[src/rtl/multicycle_ctrl.sv]
// Main control FSM for the multicycle MIPS datapath: sequences each instruction,
// drives all datapath selects/strobes, stalls on mem_ready and traps on faults.
module multicycle_ctrl #(
    parameter int unsigned MEM_TIMEOUT = 15,
    parameter int unsigned CNT_W       = 4
) (
    input  logic       clk,
    input  logic       rst_n,
    input  logic [5:0] opcode,
    input  logic       mem_ready,
    input  logic       zero,
    output logic       pc_write,
    output logic       pc_write_cond,
    output logic       iord,
    output logic       mem_read,
    output logic       mem_write,
    output logic       ir_write,
    output logic       mem_to_reg,
    output logic       reg_dst,
    output logic       reg_write,
    output logic       alu_src_a,
    output logic [1:0] alu_src_b,
    output logic [1:0] alu_op,
    output logic [1:0] pc_source,
    output logic       exc,
    output logic [1:0] exc_cause
);

    typedef enum logic [3:0] {
        S_RST      = 4'd0,
        S_FETCH    = 4'd1,
        S_DECODE   = 4'd2,
        S_MEM_ADDR = 4'd3,
        S_MEM_RD   = 4'd4,
        S_MEM_WB   = 4'd5,
        S_MEM_WR   = 4'd6,
        S_R_EXEC   = 4'd7,
        S_R_WB     = 4'd8,
        S_I_EXEC   = 4'd9,
        S_I_WB     = 4'd10,
        S_BRANCH   = 4'd11,
        S_JUMP     = 4'd12,
        S_TRAP     = 4'd13
    } state_t;

    localparam logic [5:0] OP_R    = 6'b000000;
    localparam logic [5:0] OP_LW   = 6'b100011;
    localparam logic [5:0] OP_SW   = 6'b101011;
    localparam logic [5:0] OP_BEQ  = 6'b000100;
    localparam logic [5:0] OP_J    = 6'b000010;
    localparam logic [5:0] OP_ADDI = 6'b001000;

    localparam logic [CNT_W-1:0] CNT_LAST = CNT_W'(MEM_TIMEOUT - 1);

    state_t           state_q, state_d;
    logic [CNT_W-1:0] cnt_q, cnt_d;
    logic [1:0]       cause_q, cause_d;
    logic             cnt_last;

    always_ff @(posedge clk or negedge rst_n) begin
        if (!rst_n) begin
            state_q <= S_RST;
            cnt_q   <= '0;
            cause_q <= '0;
        end else begin
            state_q <= state_d;
            cnt_q   <= cnt_d;
            cause_q <= cause_d;
        end
    end

    // Last permitted wait cycle: the counter holds the number of waits already spent.
    assign cnt_last = (cnt_q == CNT_LAST);

    always_comb begin
        state_d       = state_q;
        cause_d       = cause_q;
        pc_write      = 1'b0;
        pc_write_cond = 1'b0;
        iord          = 1'b0;
        mem_read      = 1'b0;
        mem_write     = 1'b0;
        ir_write      = 1'b0;
        mem_to_reg    = 1'b0;
        reg_dst       = 1'b0;
        reg_write     = 1'b0;
        alu_src_a     = 1'b0;
        alu_src_b     = 2'd0;
        alu_op        = 2'd0;
        pc_source     = 2'd0;
        exc           = 1'b0;
        exc_cause     = cause_q;

        case (state_q)
            S_RST: state_d = S_FETCH;
            S_FETCH: begin
                mem_read  = 1'b1;
                alu_src_b = 2'd1;
                ir_write  = mem_ready;
                pc_write  = mem_ready;
                if (mem_ready) begin
                    state_d = S_DECODE;
                end else if (cnt_last) begin
                    state_d = S_TRAP;
                    cause_d = 2'd2;
                end
            end
            S_DECODE: begin
                alu_src_b = 2'd3;
                case (opcode)
                    OP_LW, OP_SW: state_d = S_MEM_ADDR;
                    OP_R:         state_d = S_R_EXEC;
                    OP_BEQ:       state_d = S_BRANCH;
                    OP_J:         state_d = S_JUMP;
                    OP_ADDI:      state_d = S_I_EXEC;
                    default: begin
                        state_d = S_TRAP;
                        cause_d = 2'd1;
                    end
                endcase
            end
            S_MEM_ADDR: begin
                alu_src_a = 1'b1;
                alu_src_b = 2'd2;
                state_d   = (opcode == OP_LW) ? S_MEM_RD : S_MEM_WR;
            end
            S_MEM_RD: begin
                mem_read = 1'b1;
                iord     = 1'b1;
                if (mem_ready) begin
                    state_d = S_MEM_WB;
                end else if (cnt_last) begin
                    state_d = S_TRAP;
                    cause_d = 2'd2;
                end
            end
            S_MEM_WB: begin
                reg_write  = 1'b1;
                mem_to_reg = 1'b1;
                state_d    = S_FETCH;
            end
            S_MEM_WR: begin
                mem_write = 1'b1;
                iord      = 1'b1;
                if (mem_ready) begin
                    state_d = S_FETCH;
                end else if (cnt_last) begin
                    state_d = S_TRAP;
                    cause_d = 2'd2;
                end
            end
            S_R_EXEC: begin
                alu_src_a = 1'b1;
                alu_op    = 2'd2;
                state_d   = S_R_WB;
            end
            S_R_WB: begin
                reg_write = 1'b1;
                reg_dst   = 1'b1;
                state_d   = S_FETCH;
            end
            S_I_EXEC: begin
                alu_src_a = 1'b1;
                alu_src_b = 2'd2;
                state_d   = S_I_WB;
            end
            S_I_WB: begin
                reg_write = 1'b1;
                state_d   = S_FETCH;
            end
            S_BRANCH: begin
                alu_src_a     = 1'b1;
                alu_op        = 2'd1;
                pc_write_cond = 1'b1;
                pc_source     = 2'd1;
                state_d       = S_FETCH;
            end
            S_JUMP: begin
                pc_write  = 1'b1;
                pc_source = 2'd2;
                state_d   = S_FETCH;
            end
            S_TRAP: begin
                exc       = 1'b1;
                pc_write  = 1'b1;
                pc_source = 2'd3;
                state_d   = S_FETCH;
            end
            default: state_d = S_RST;
        endcase
    end

    // Only memory states ever hold, so a self-loop means a wait cycle; any transition clears.
    always_comb begin
        cnt_d = '0;
        if (state_d == state_q && !mem_ready) begin
            cnt_d = cnt_q + CNT_W'(1);
        end
    end

endmodule

[config.mk]
export PLATFORM = asap7
export DESIGN_NAME = multicycle_ctrl
export DESIGN_NICKNAME = d
export VERILOG_FILES = /design/src/rtl/multicycle_ctrl.sv
export SDC_FILE = /design/constraint.sdc
export NUM_CORES = 1
export LEC_CHECK = 0
export BUFFER_PORTS_ARGS = -buffer_cell BUFx2_ASAP7_75t_R
export CAP_MARGIN = 20
export CORE_UTILIZATION = 59
export CORNER = TC
export CTS_BUF_LIST = BUFx4_ASAP7_75t_R
export CTS_CLUSTER_SIZE = 28
export DETAILED_ROUTE_END_ITERATION = 16
export PLACE_DENSITY_LB_ADDON = 0.08
export SYNTH_ARGS = -nofsm -noshare
export SYNTH_HDL_FRONTEND = slang
export SYNTH_SLANG_ARGS = --single-unit
[constraint.sdc]
# times in ps, capacitances in fF
create_clock -name clk -period 830 [get_ports clk]
set_clock_uncertainty 10 [all_clocks]
set_input_delay 41.5 -clock clk [delete_from_list [all_inputs] [get_ports clk]]
set_output_delay 41.5 -clock clk [all_outputs]
set_load 2 [all_outputs]
**After elaboration in Yosys (flattened, before gate mapping)**

Cells that the tools add are included.

- Muxes and demuxes: 26
- Reduce and logical (&&, ||, !) cells: 16
- Equal/unequal tests: 23
- $add $sub $neg: 1

Operator list:

| kind | number |
|---|---|
| one-hot mux 4 bit (8 select lines) | 1 |
| equality test 4 bit, second input constant | 7 |
| 2-to-1 mux 4 bit | 5 |
| one-hot mux 4 bit (5 select lines) | 1 |
| equality test 4 x 3 -> 1 bit, second input constant | 4 |
| equality test 6 bit, second input constant | 2 |
| one-hot mux 2 bit (3 select lines) | 2 |
| 2-to-1 mux 1 bit | 10 |
| OR reduction 2 bit | 5 |
| equality test 4 x 2 -> 1 bit, second input constant | 2 |
| 2-to-1 mux 2 bit | 4 |
| one-hot mux 2 bit (2 select lines) | 2 |
| OR reduction 7 bit | 1 |
| equality test 6 x 2 -> 1 bit, second input constant | 1 |
| equality test 6 x 3 -> 1 bit, second input constant | 1 |
| equality test 6 x 4 -> 1 bit, second input constant | 1 |
| logical NOT 6 bit | 1 |
| OR reduction 3 bit | 2 |
| OR reduction 6 bit | 1 |
| adder 4 x 1 -> 4 bit, second input constant | 1 |
| equality test 4 x 1 -> 1 bit, second input constant | 1 |
| equality test 4 bit | 1 |
| logical NOT 4 bit | 1 |
| inequality test 2 bit, second input constant | 2 |
| other kinds (7) | 7 |

- Bits in registers: 10
- Input bits: 10
- Word-level logic and storage cells: 69
- Output and inout port bits: 19

**Longest topological paths before layout**

Gate-level depths: netlist of run 1.

- Word-level depth: 7
- Mapped depth: 8
- Mapped depth without buffers: 7

**Worst setup path before layout of run 1**

No wires, ideal clock.

- Path kind: flip-flop to flip-flop
- Start: register state_q[1]
- End: register cnt_q[2]
- Setup time: 21.7 ps
- Arrival time: 253.0 ps
- Cell stages (with the launch flop): 7
- Buffers on the path: 0
- Clock period less this slack: 284.7 ps
- Required time: 798.3 ps
- Slack: 545.3 ps
- Cell sequence: DFFASRHQNx1 INVx2 AND4x1 AO32x1 OR2x6 AO22x2 AND4x2

- Word-level cells in the longest chain between the ends: 6
- Elaborated cells between the ends (all ways): 23
- Those cells by class: eq/ne: 14; mux: 6; reduce/logical: 3

RTL lines:

| element | RTL line | text |
|---|---|---|
| from (decl) | 55 | `state_t state_q, state_d;` |
| from (signal assigned) | 66 | `state_q <= state_d;` |
| equality test 4 bit (tied with other cells) | 94 | `case (state_q)` |
| OR reduction 7 bit (no source line) | n/a |  |
| one-hot mux 4 bit (8 select lines) (*) | 94 |  |
| via state_d[0] | 55 |  |
| equality test 4 bit (*) | 196 | `if (state_d == state_q && !mem_ready) begin` |
| logical AND 1 bit (*) | 196 |  |
| 2-to-1 mux 4 bit (*) | 196 |  |
| via cnt_d[2] | 56 | `logic [CNT_W-1:0] cnt_q, cnt_d;` |
| to (signal assigned) | 67 | `cnt_q <= cnt_d;` |
| to (decl) | 56 |  |

The timed path passes the listed nets; every way through them passes the cells marked *.
A chain may end at the register's enable or synchronous reset.

**Worst setup path after layout of run 1**

- Start: register state_q[0]
- End: output pc_write

- Word-level cells in the longest chain between the ends: 3
- Elaborated cells between the ends (all ways): 5
- Those cells by class: eq/ne: 3; mux: 1; reduce/logical: 1

RTL lines:

| element | RTL line | text |
|---|---|---|
| equality test 4 bit | 94 |  |
| OR reduction 2 bit (no source line) | n/a |  |
| one-hot mux 1 bit (2 select lines) (*) | 94 |  |
| to (decl) | 12 | `output logic pc_write,` |

Every way passes the cells marked *; elsewhere a longest branch is shown, timed or not.

==> results of run 1 <==
-- per-stage QoR --
step	utilization (%)	setup slack [ps]	std cells
after floorplan	-	545	126
after global placement	74.9	498	178
after detailed placement	74.9	495	178
after CTS	76.9	492	183
after global routing	76.9	483	183
final	76.9	492	183
-- Yosys cell counts (2+ instances only) --
| library cell | number |
|---|---|
| OR3x1 | 3 |
| OA33x2 | 2 |
| OA211x2 | 3 |
| AO21x1 | 9 |
| XNOR2x2 | 2 |
| DFFASRHQNx1 | 10 |
| BUFx2 | 7 |
| INVx1 | 8 |
| OR2x2 | 6 |
| AND4x1 | 2 |
| AO32x1 | 2 |
| XOR2x2 | 2 |
| OR4x1 | 4 |
| AND2x2 | 9 |
| NOR2x1 | 5 |
| INVx2 | 3 |
| OAI21x1 | 3 |
| NAND2x1 | 5 |
| AND3x1 | 14 |
-- cell families (layout without fill, tap and decap cells) --
logic type | count (synthesis) | count (layout) | share of synthesized area [%]
compound gates | 26 | 26 | 21.5
simple gates | 53 | 53 | 35.3
xor+xnor | 5 | 5 | 5.79
other cells | 1 | 10 | 0.310
buf+inv | 22 | 45 | 10.2
flops | 10 | 10 | 26.9
-- cell type report --
cell class / instances / area, sq um / area share, %
Clock buffer: 3 / 0.306 / 1.78
Sequential cell: 10 / 3.79 / 22.1
Timing Repair Buffer: 29 / 2.11 / 12.3
Tap cell: 34 / 0.991 / 5.78
Multi-Input combinational cell: 84 / 8.82 / 51.4
Tie cell: 10 / 0.437 / 2.55
Inverter: 13 / 0.700 / 4.08
-- worst max-delay path by stage --
stage | from | end | slack (ps) | cells past startpoint
6_report | state_q[0] | pc_write | 492 | 5
5_1_grt | state_q[1] | cnt_q[2] | 483 | 6
4_1_cts | state_q[0] | pc_write | 492 | 5
3_5_place_dp | state_q[1] | cnt_q[2] | 495 | 6
3_3_place_gp | state_q[1] | cnt_q[2] | 498 | 6
2_1_floorplan | state_q[1] | cnt_q[2] | 545 | 6
-- power by group through the flow --
stage	Sequential (uW)	Clock, uW	Combinational, uW
floorplan	24.5	0	75.6
global placement	32.9	0	79.9
detailed placement	33.1	0	80.7
CTS	32.8	10.8	81.1
global route	33.8	11.2	84.4
finish	32.9	10.8	80.8
-- registers in the layout, summed over array words and instances, names as in the netlist --
| name | cells |
|---|---|
| cnt_q | 4 |
| state_q | 4 |
| exc_cause | 2 |
-- worst min-delay path, cell delays in order --
cell   delay (ps)
BUFx2          13
BUFx2          16
BUFx2          31
-- metal layers --
metal | vias up | routed length, microns | share of wire, % | track usage (%)
M4 | 16 | 34 | 13 | 3.09
M3 | 106 | 131 | 49 | 14.3
M2 | 596 | 92 | 34 | 15.7
M1 | 463 | - | - | -
M5 | 0 | 10 | 3.7 | 2.54
M7 | - | 0 | 0 | 0
M6 | 0 | 0 | 0 | 0
==> flow_summary.toml, run 1 <==
[setup_path]
critical-path-slowest-cell = "DFFASRHQNx1"
r2r_setup_slack_ps = 492
max_stage_delay_ps = 98
r2r.worst_path.cells = 6
crit_chain = "INVx5, AND3x1, AND3x1, OR2x2, BUFx2"
arrival_ps = 287
worst_setup_path_start_kind = "flip-flop"
cp.required_ps = 779
crit_buf_inv = 2
worstSetupPathType = "reg2out"
cp_common_cell = "AND3x1"
rr_startpoint = "state_q[1]"
crit_fanout = 10
worst_r2r_endpoint = "cnt_q[2]"
critPathCaptureType = "output pin"
crit_family = "flip-flops"

[layout]
final_cell_mix = "BUFx2 (29), AND3x1 (14), DFFASRHQNx1 (10), TIEHIx1 (10)"
syn_to_final_growth_pct = 21.7
final_nets = 161
drive_gt1_share_pct = 45.0
diodes = 0
fill_cells = 120
design_area_sq_um = 17.2
final_common_cell = "BUFx2"

[clock_network]
post-cts-setup-buffer-count = 0
cts_tree = "built"
cts-buffers-inserted = 3
h-tree-depth = 1
postCtsHoldBufs = 2
clock_latency_ps = 47
clock_sinks = 10
cts_resized = 0
cts_root_buf = "BUFx4"
path_clk_slew_ps = 14
clock_path_buffers = 2

[synth]
ys.flop_type = "DFFASRHQNx1"
synth_top_cell_area_share_pct = 26.9
ys_seq_area_share_pct = 26.9
async_flop_share_pct = 100
syn_inst = 117
post-synth-top-area-cell = "DFFASRHQNx1"
yosysWarnings = 1
synth.ff_latch_count = 10
ys_types = 37
synth.area.top_cells = "DFFASRHQNx1 (27%), AND3x1 (8.7%), AND2x2 (5.6%)"
avgSynthCellArea_sq_um = 0.121
syn_area_sq_um = 14.1

[pwr]
power.leakage_uw = 0.0137
comb_power_share_pct = 64.9
powerDensity_mw_per_mm2 = 7260
vdd_drop_max_v = 0.00305
p_seq_share_pct = 26.4
switchingPower_uw = 54.5
total_power_uw = 125
p_int_uw = 70.0
switching_share_pct = 43.8
power_frac_clock_pct = 8.7

[grt]
grt_max_degree = 15
grt_overflow = 0
grt_pass1_vias = 1080
grt_first_pass_wirelength_microns = 462
grt_usage_pct = 7.28

[placement]
dp_hpwl_microns = 217
placed_cell_area_sq_um = 16.7
io_buffers = 27
place.gp.congestion = 0.521

[detailed_routing]
drc_errors = 0
dr.pass1.iters = 2
dr_total_vias = 1181
wl_per_cell_microns = 1.46
drtIter0Drc = 23
drt-total-wl_microns = 268
avgViaCountPerCell = 6.45
postRouteAntennaNets = 0

[timing]
fin_crit_sh_pct = 40.8
final.min_clock_period_ps = 338
rsz0062_at_grt = "false"
setup_viol = 0
hold_viol = 0
tightest_slew_ps = 110
drv_slew = 0
fin_tns_setup_ps = 0
clock.fmax_mhz = 2950
holdWs_ps = 14.6
timing.slew.headroom_pct = 65.6

[floorplan]
rows = 17
start_util_pct = 63.2
core_area_sq_um = 22.3
dieArea_sq_um = 47.4
io_pins = 29
fp.dieW_microns = 6.89
dieHeight_microns = 6.89

[job]
max_cap_viol_count = 0

[run_status]
status = "completed"

[min_path]
hp-class = "in2async"
No activity file was read; power rests on OpenSTA's default activity.
==> run 2: changes to the inputs <==
--- a/config.mk
+++ b/config.mk
@@ -7,7 +7,7 @@
 export LEC_CHECK = 0
 export BUFFER_PORTS_ARGS = -buffer_cell BUFx2_ASAP7_75t_R
 export CAP_MARGIN = 20
-export CORE_UTILIZATION = 59
+export CORE_UTILIZATION = 55
 export CORNER = TC
 export CTS_BUF_LIST = BUFx4_ASAP7_75t_R
 export CTS_CLUSTER_SIZE = 28
==> constraint.sdc (replaced) <==
# times in ps, capacitances in fF
create_clock -name clk -period 315 [get_ports clk]
set_clock_uncertainty 10 [all_clocks]
set_input_delay 15.75 -clock clk [delete_from_list [all_inputs] [get_ports clk]]
set_output_delay 15.75 -clock clk [all_outputs]
set_load 2 [all_outputs]
==> flow_summary.toml, run 2 (same netlist as run 1, synthesis figures left out) <==
[timing]
hold_viol = 0
fin_crit_sh_pct = 95.1
rsz0062_at_grt = "false"
timing.slew.headroom_pct = 74.8
final.min_clock_period_ps = 300
holdWs_ps = 1.39
tightest_slew_ps = 80.5
fin_tns_setup_ps = 0
drv_slew = 0
clock.fmax_mhz = 3340
setup_viol = 0

[layout]
final_cell_mix = "BUFx2 (30), AND3x1 (14), DFFASRHQNx1 (10), TIEHIx1 (10)"
drive_gt1_share_pct = 47.4
regArea_sq_um = 3.79
final_nets = 168
final_common_cell = "BUFx2"
fill_cells = 148
syn_to_final_growth_pct = 26.4
multi_input_area_sq_um = 8.82
diodes = 0

[floorplan]
dieArea_sq_um = 49.9
core_area_sq_um = 24.4
rows = 18
fp.dieW_microns = 7.06
io_pins = 29
start_util_pct = 57.8
dieHeight_microns = 7.06

[setup_path]
worst_setup_path_start_kind = "flip-flop"
max_stage_delay_ps = 89
crit_cells = 5
cp.required_ps = 289
crit_family = "simple AND/OR/NAND/NOR gates"
worstSetupPathType = "reg2out"
crit_chain = "INVx5, AND3x1, AND3x1, OR2x2, BUFx2"
cp_common_cell = "AND3x1"
arrival_ps = 274
crit_buf_inv = 2
critical-path-slowest-cell = "DFFASRHQNx1"
r2r.worst_path.cells = 7
crit_fanout = 7
critPathCaptureType = "output pin"

[placement]
dp_hpwl_microns = 220
io_buffers = 27
place.gp.congestion = 0.524

[min_path]
whs_path_depth = 3
hp-class = "in2reg"

[clock_network]
h-tree-depth = 1
cts_root_buf = "BUFx4"
postCtsHoldBufs = 3
cts-buffers-inserted = 3
clock_sinks = 10
cts_resized = 0
path_clk_slew_ps = 13
clock_latency_ps = 46
post-cts-setup-buffer-count = 0
clock_path_buffers = 2
cts_tree = "built"

[detailed_routing]
wl_per_cell_microns = 1.42
dr.pass1.iters = 2
dr_total_vias = 1199
drtIter0Drc = 17
drt-total-wl_microns = 273
avgViaCountPerCell = 6.24
drc_errors = 0
postRouteAntennaNets = 0

[pwr]
power.leakage_uw = 0.0146
powerDensity_mw_per_mm2 = 19200
vdd_drop_max_v = 0.00812
total_power_uw = 341

[grt]
grt_first_pass_wirelength_microns = 471
grt_pass1_vias = 1146
grt_max_degree = 14
grt_usage_pct = 7.14
grt_overflow = 0

[run_status]
status = "completed"

[job]
max_cap_viol_count = 0
## run 2: cell types whose count changed in the layout (fill, tap and decap cells not counted)
cell / delta
BUFx3: +6
BUFx2: +1
## run 2: area by class of cell
type                            count  area share (%)
Tie cell                           10            2.45
Sequential cell                    10            21.3
Inverter                           13            3.93
Multi-Input combinational cell     84            49.5
Clock buffer                        3            1.72
Timing Repair Buffer               36            15.2
Tap cell                           36            5.89
## run 2: worst paths after layout
kind	start	end	slack [ps]
hold reg to reg	exc_cause[1]	exc_cause[1]	47
setup reg to reg	state_q[0]	cnt_q[2]	21
min in group asynchronous	rst_n	cnt_q[1]	7
setup / recovery	state_q[0]	pc_write	15
hold / removal	opcode[4]	exc_cause[1]	1
max in group asynchronous	rst_n	cnt_q[0]	275
## run 2: through the flow
step           std cells  setup slack (ps)  cell area, sq um  utilization [%]
6_report             192              15.3              17.8             73.0
3_3_place_gp         186              22.3              17.3             70.8
3_5_place_dp         186              20.8              17.3             70.8
4_1_cts              192              16.5              17.8             73.0
5_1_grt              192              7.46              17.8             73.0
2_1_floorplan        126              30.3              14.5                -
## run 2: routing by layer
layer	global-route usage [%]	up-vias	routed length [microns]
M5	1.71	0	9
M2	14.3	624	90
M7	0	-	0
M6	0	0	0
M4	3.76	19	29
M1	-	476	-
M3	15.1	80	143
## run 2: power breakdown
part	internal (uW)	switching (uW)	leakage, uW
registers	52.3	18.9	0.00160
clock network	17.0	10.9	0.000358
logic	126	116	0.0127
total	196	146	0.0146
## run 2: worst register-to-register path: cells and delay by family, from the launching register on
family	cells	stage delay, ps
compound gates	2	50
simple gates	3	97
flops	1	89
buf+inv	2	31
==> run 3: changes to the inputs <==
--- a/config.mk
+++ b/config.mk
@@ -7,7 +7,7 @@
 export LEC_CHECK = 0
 export BUFFER_PORTS_ARGS = -buffer_cell BUFx2_ASAP7_75t_R
 export CAP_MARGIN = 20
-export CORE_UTILIZATION = 55
+export CORE_UTILIZATION = 40
 export CORNER = TC
 export CTS_BUF_LIST = BUFx4_ASAP7_75t_R
 export CTS_CLUSTER_SIZE = 28
==> flow_summary.toml, run 3 (same netlist as run 1, synthesis figures left out) <==
[grt]
grt_pass1_vias = 1196
grt_max_degree = 14
grt_first_pass_wirelength_microns = 483
grt_overflow = 0
grt_usage_pct = 6.05

[placement]
dp_cells = 192
placed_cell_area_sq_um = 17.5
dp_hpwl_microns = 231
place_ws_ps = 19.5
io_buffers = 27
place.gp.congestion = 0.485

[min_path]
whs_path_depth = 3
min-delay-start = "opcode[4]"
whs_endpoint = "exc_cause[1]"
hp-class = "in2reg"

[detailed_routing]
wl_per_cell_microns = 1.42
dr.pass1.iters = 2
postRouteAntennaNets = 0
drc_errors = 0
dr_total_vias = 1209
wl_m3_microns = 137
avgViaCountPerCell = 6.11
drt-total-wl_microns = 282
m2Wirelength_microns = 103
drtIter0Drc = 15
dr_wl_m4_microns = 27

[timing]
drv_slew = 0
setup_viol = 0
clock.fmax_mhz = 3320
holdWs_ps = 1.81
tightest_slew_ps = 80.5
fin_tns_setup_ps = 0
setup_ws_ps = 13.5
hold_viol = 0
rsz0062_at_grt = "false"
timing.slew.headroom_pct = 74.8
final.min_clock_period_ps = 302
fin_crit_sh_pct = 95.7

[layout]
drive_gt1_share_pct = 47.4
layout.cells.non_filler = 198
final_cell_mix = "BUFx2 (30), AND3x1 (14), DFFASRHQNx1 (10), TIEHIx1 (10)"
syn_to_final_growth_pct = 27.6
final_nets = 168
design_area_sq_um = 18.0
final_common_cell = "BUFx2"
diodes = 0

[floorplan]
io_pins = 29
core_area_sq_um = 33.4
dieArea_sq_um = 63.0
dieHeight_microns = 7.94
rows = 21
fp.dieW_microns = 7.94
start_util_pct = 42.2

[clock_network]
cts_tree = "built"
cts_root_buf = "BUFx4"
path_clk_slew_ps = 14
clock_sinks = 10
clock_latency_ps = 46
post-cts-setup-buffer-count = 0
h-tree-depth = 1
cts-buffers-inserted = 3
clock_path_buffers = 2

[setup_path]
critical-path-slowest-cell = "DFFASRHQNx1"
rr_startpoint = "state_q[0]"
r2r_setup_slack_ps = 20
cp.required_ps = 289
arrival_ps = 276
max_stage_delay_ps = 90
crit_buf_inv = 2
r2r.worst_path.cells = 6
worst_r2r_endpoint = "cnt_q[2]"
crit_chain = "INVx5, AND3x1, AND3x1, OR2x2, BUFx2"
worstSetupPathType = "reg2out"
critPathCaptureType = "output pin"
cp_common_cell = "AND3x1"
crit_fanout = 7
crit_family = "simple AND/OR/NAND/NOR gates"
worst_setup_path_start_kind = "flip-flop"

[pwr]
powerDensity_mw_per_mm2 = 18800
power.leakage_uw = 0.0147
vdd_drop_max_v = 0.00997

[job]
max_cap_viol_count = 0

[run_status]
status = "completed"
==> run 3: cell counts in the layout (fill, tap and decap cells not counted) <==
Identical to the previous run, type by type.
==> run 3: per-stage QoR <==
step,total power [uW],utilization [%]
detailed placement,312,52.3
CTS,341,53.9
finish,339,53.9
floorplan,264,-
global placement,311,52.3
global route,354,53.9
==> run 3: cell type report <==
type	count	area (sq um)
Sequential cell	10	3.79
Multi-Input combinational cell	84	8.82
Timing Repair Buffer	36	2.71
Fill cell	193	15.4
Tie cell	10	0.437
Tap cell	42	1.22
Inverter	13	0.700
Clock buffer	3	0.306
==> run 3: worst max-delay path by stage <==
stage                           from  endpoint  slack, ps  cells after the start
final                     state_q[0]  pc_write         13                      5
after global routing      state_q[0]  pc_write          4                      5
after CTS                 state_q[0]  pc_write         14                      5
after detailed placement  state_q[0]  cnt_q[2]         20                      6
after global placement    state_q[0]  cnt_q[2]         21                      6
after floorplan           state_q[1]  cnt_q[2]         30                      6
==> run 3: tightest hold or removal path, stage by stage <==
cell     delay, ps
BUFx2           17
OA211x2         29
OAI21x1         10
==> run 3: where the power goes <==
group | switching [uW] | total (uW) | leakage, uW | internal, uW
Sequential | 17.7 | 70.0 | 0.00160 | 52.3
Clock | 11.1 | 28.1 | 0.000358 | 17.1
Combinational | 117 | 241 | 0.0127 | 124
==> run 3: layer usage <==
metal | track usage (%) | vias up | share of wire, %
M1 | - | 477 | -
M2 | 13.0 | 652 | 37
M6 | 0 | 0 | 0
M5 | 1.57 | 0 | 4.6
M7 | 0 | - | 0
M3 | 12.2 | 66 | 49
M4 | 2.82 | 14 | 9.6
==> run 3: what timing repair did <==
action / 4_1_cts / 5_1_grt
hold buffers: 3 / 0
setup endpoints to repair: 0 / 0
endpoints found under the hold margin: 10 / 0
resized for setup: 0 / 0
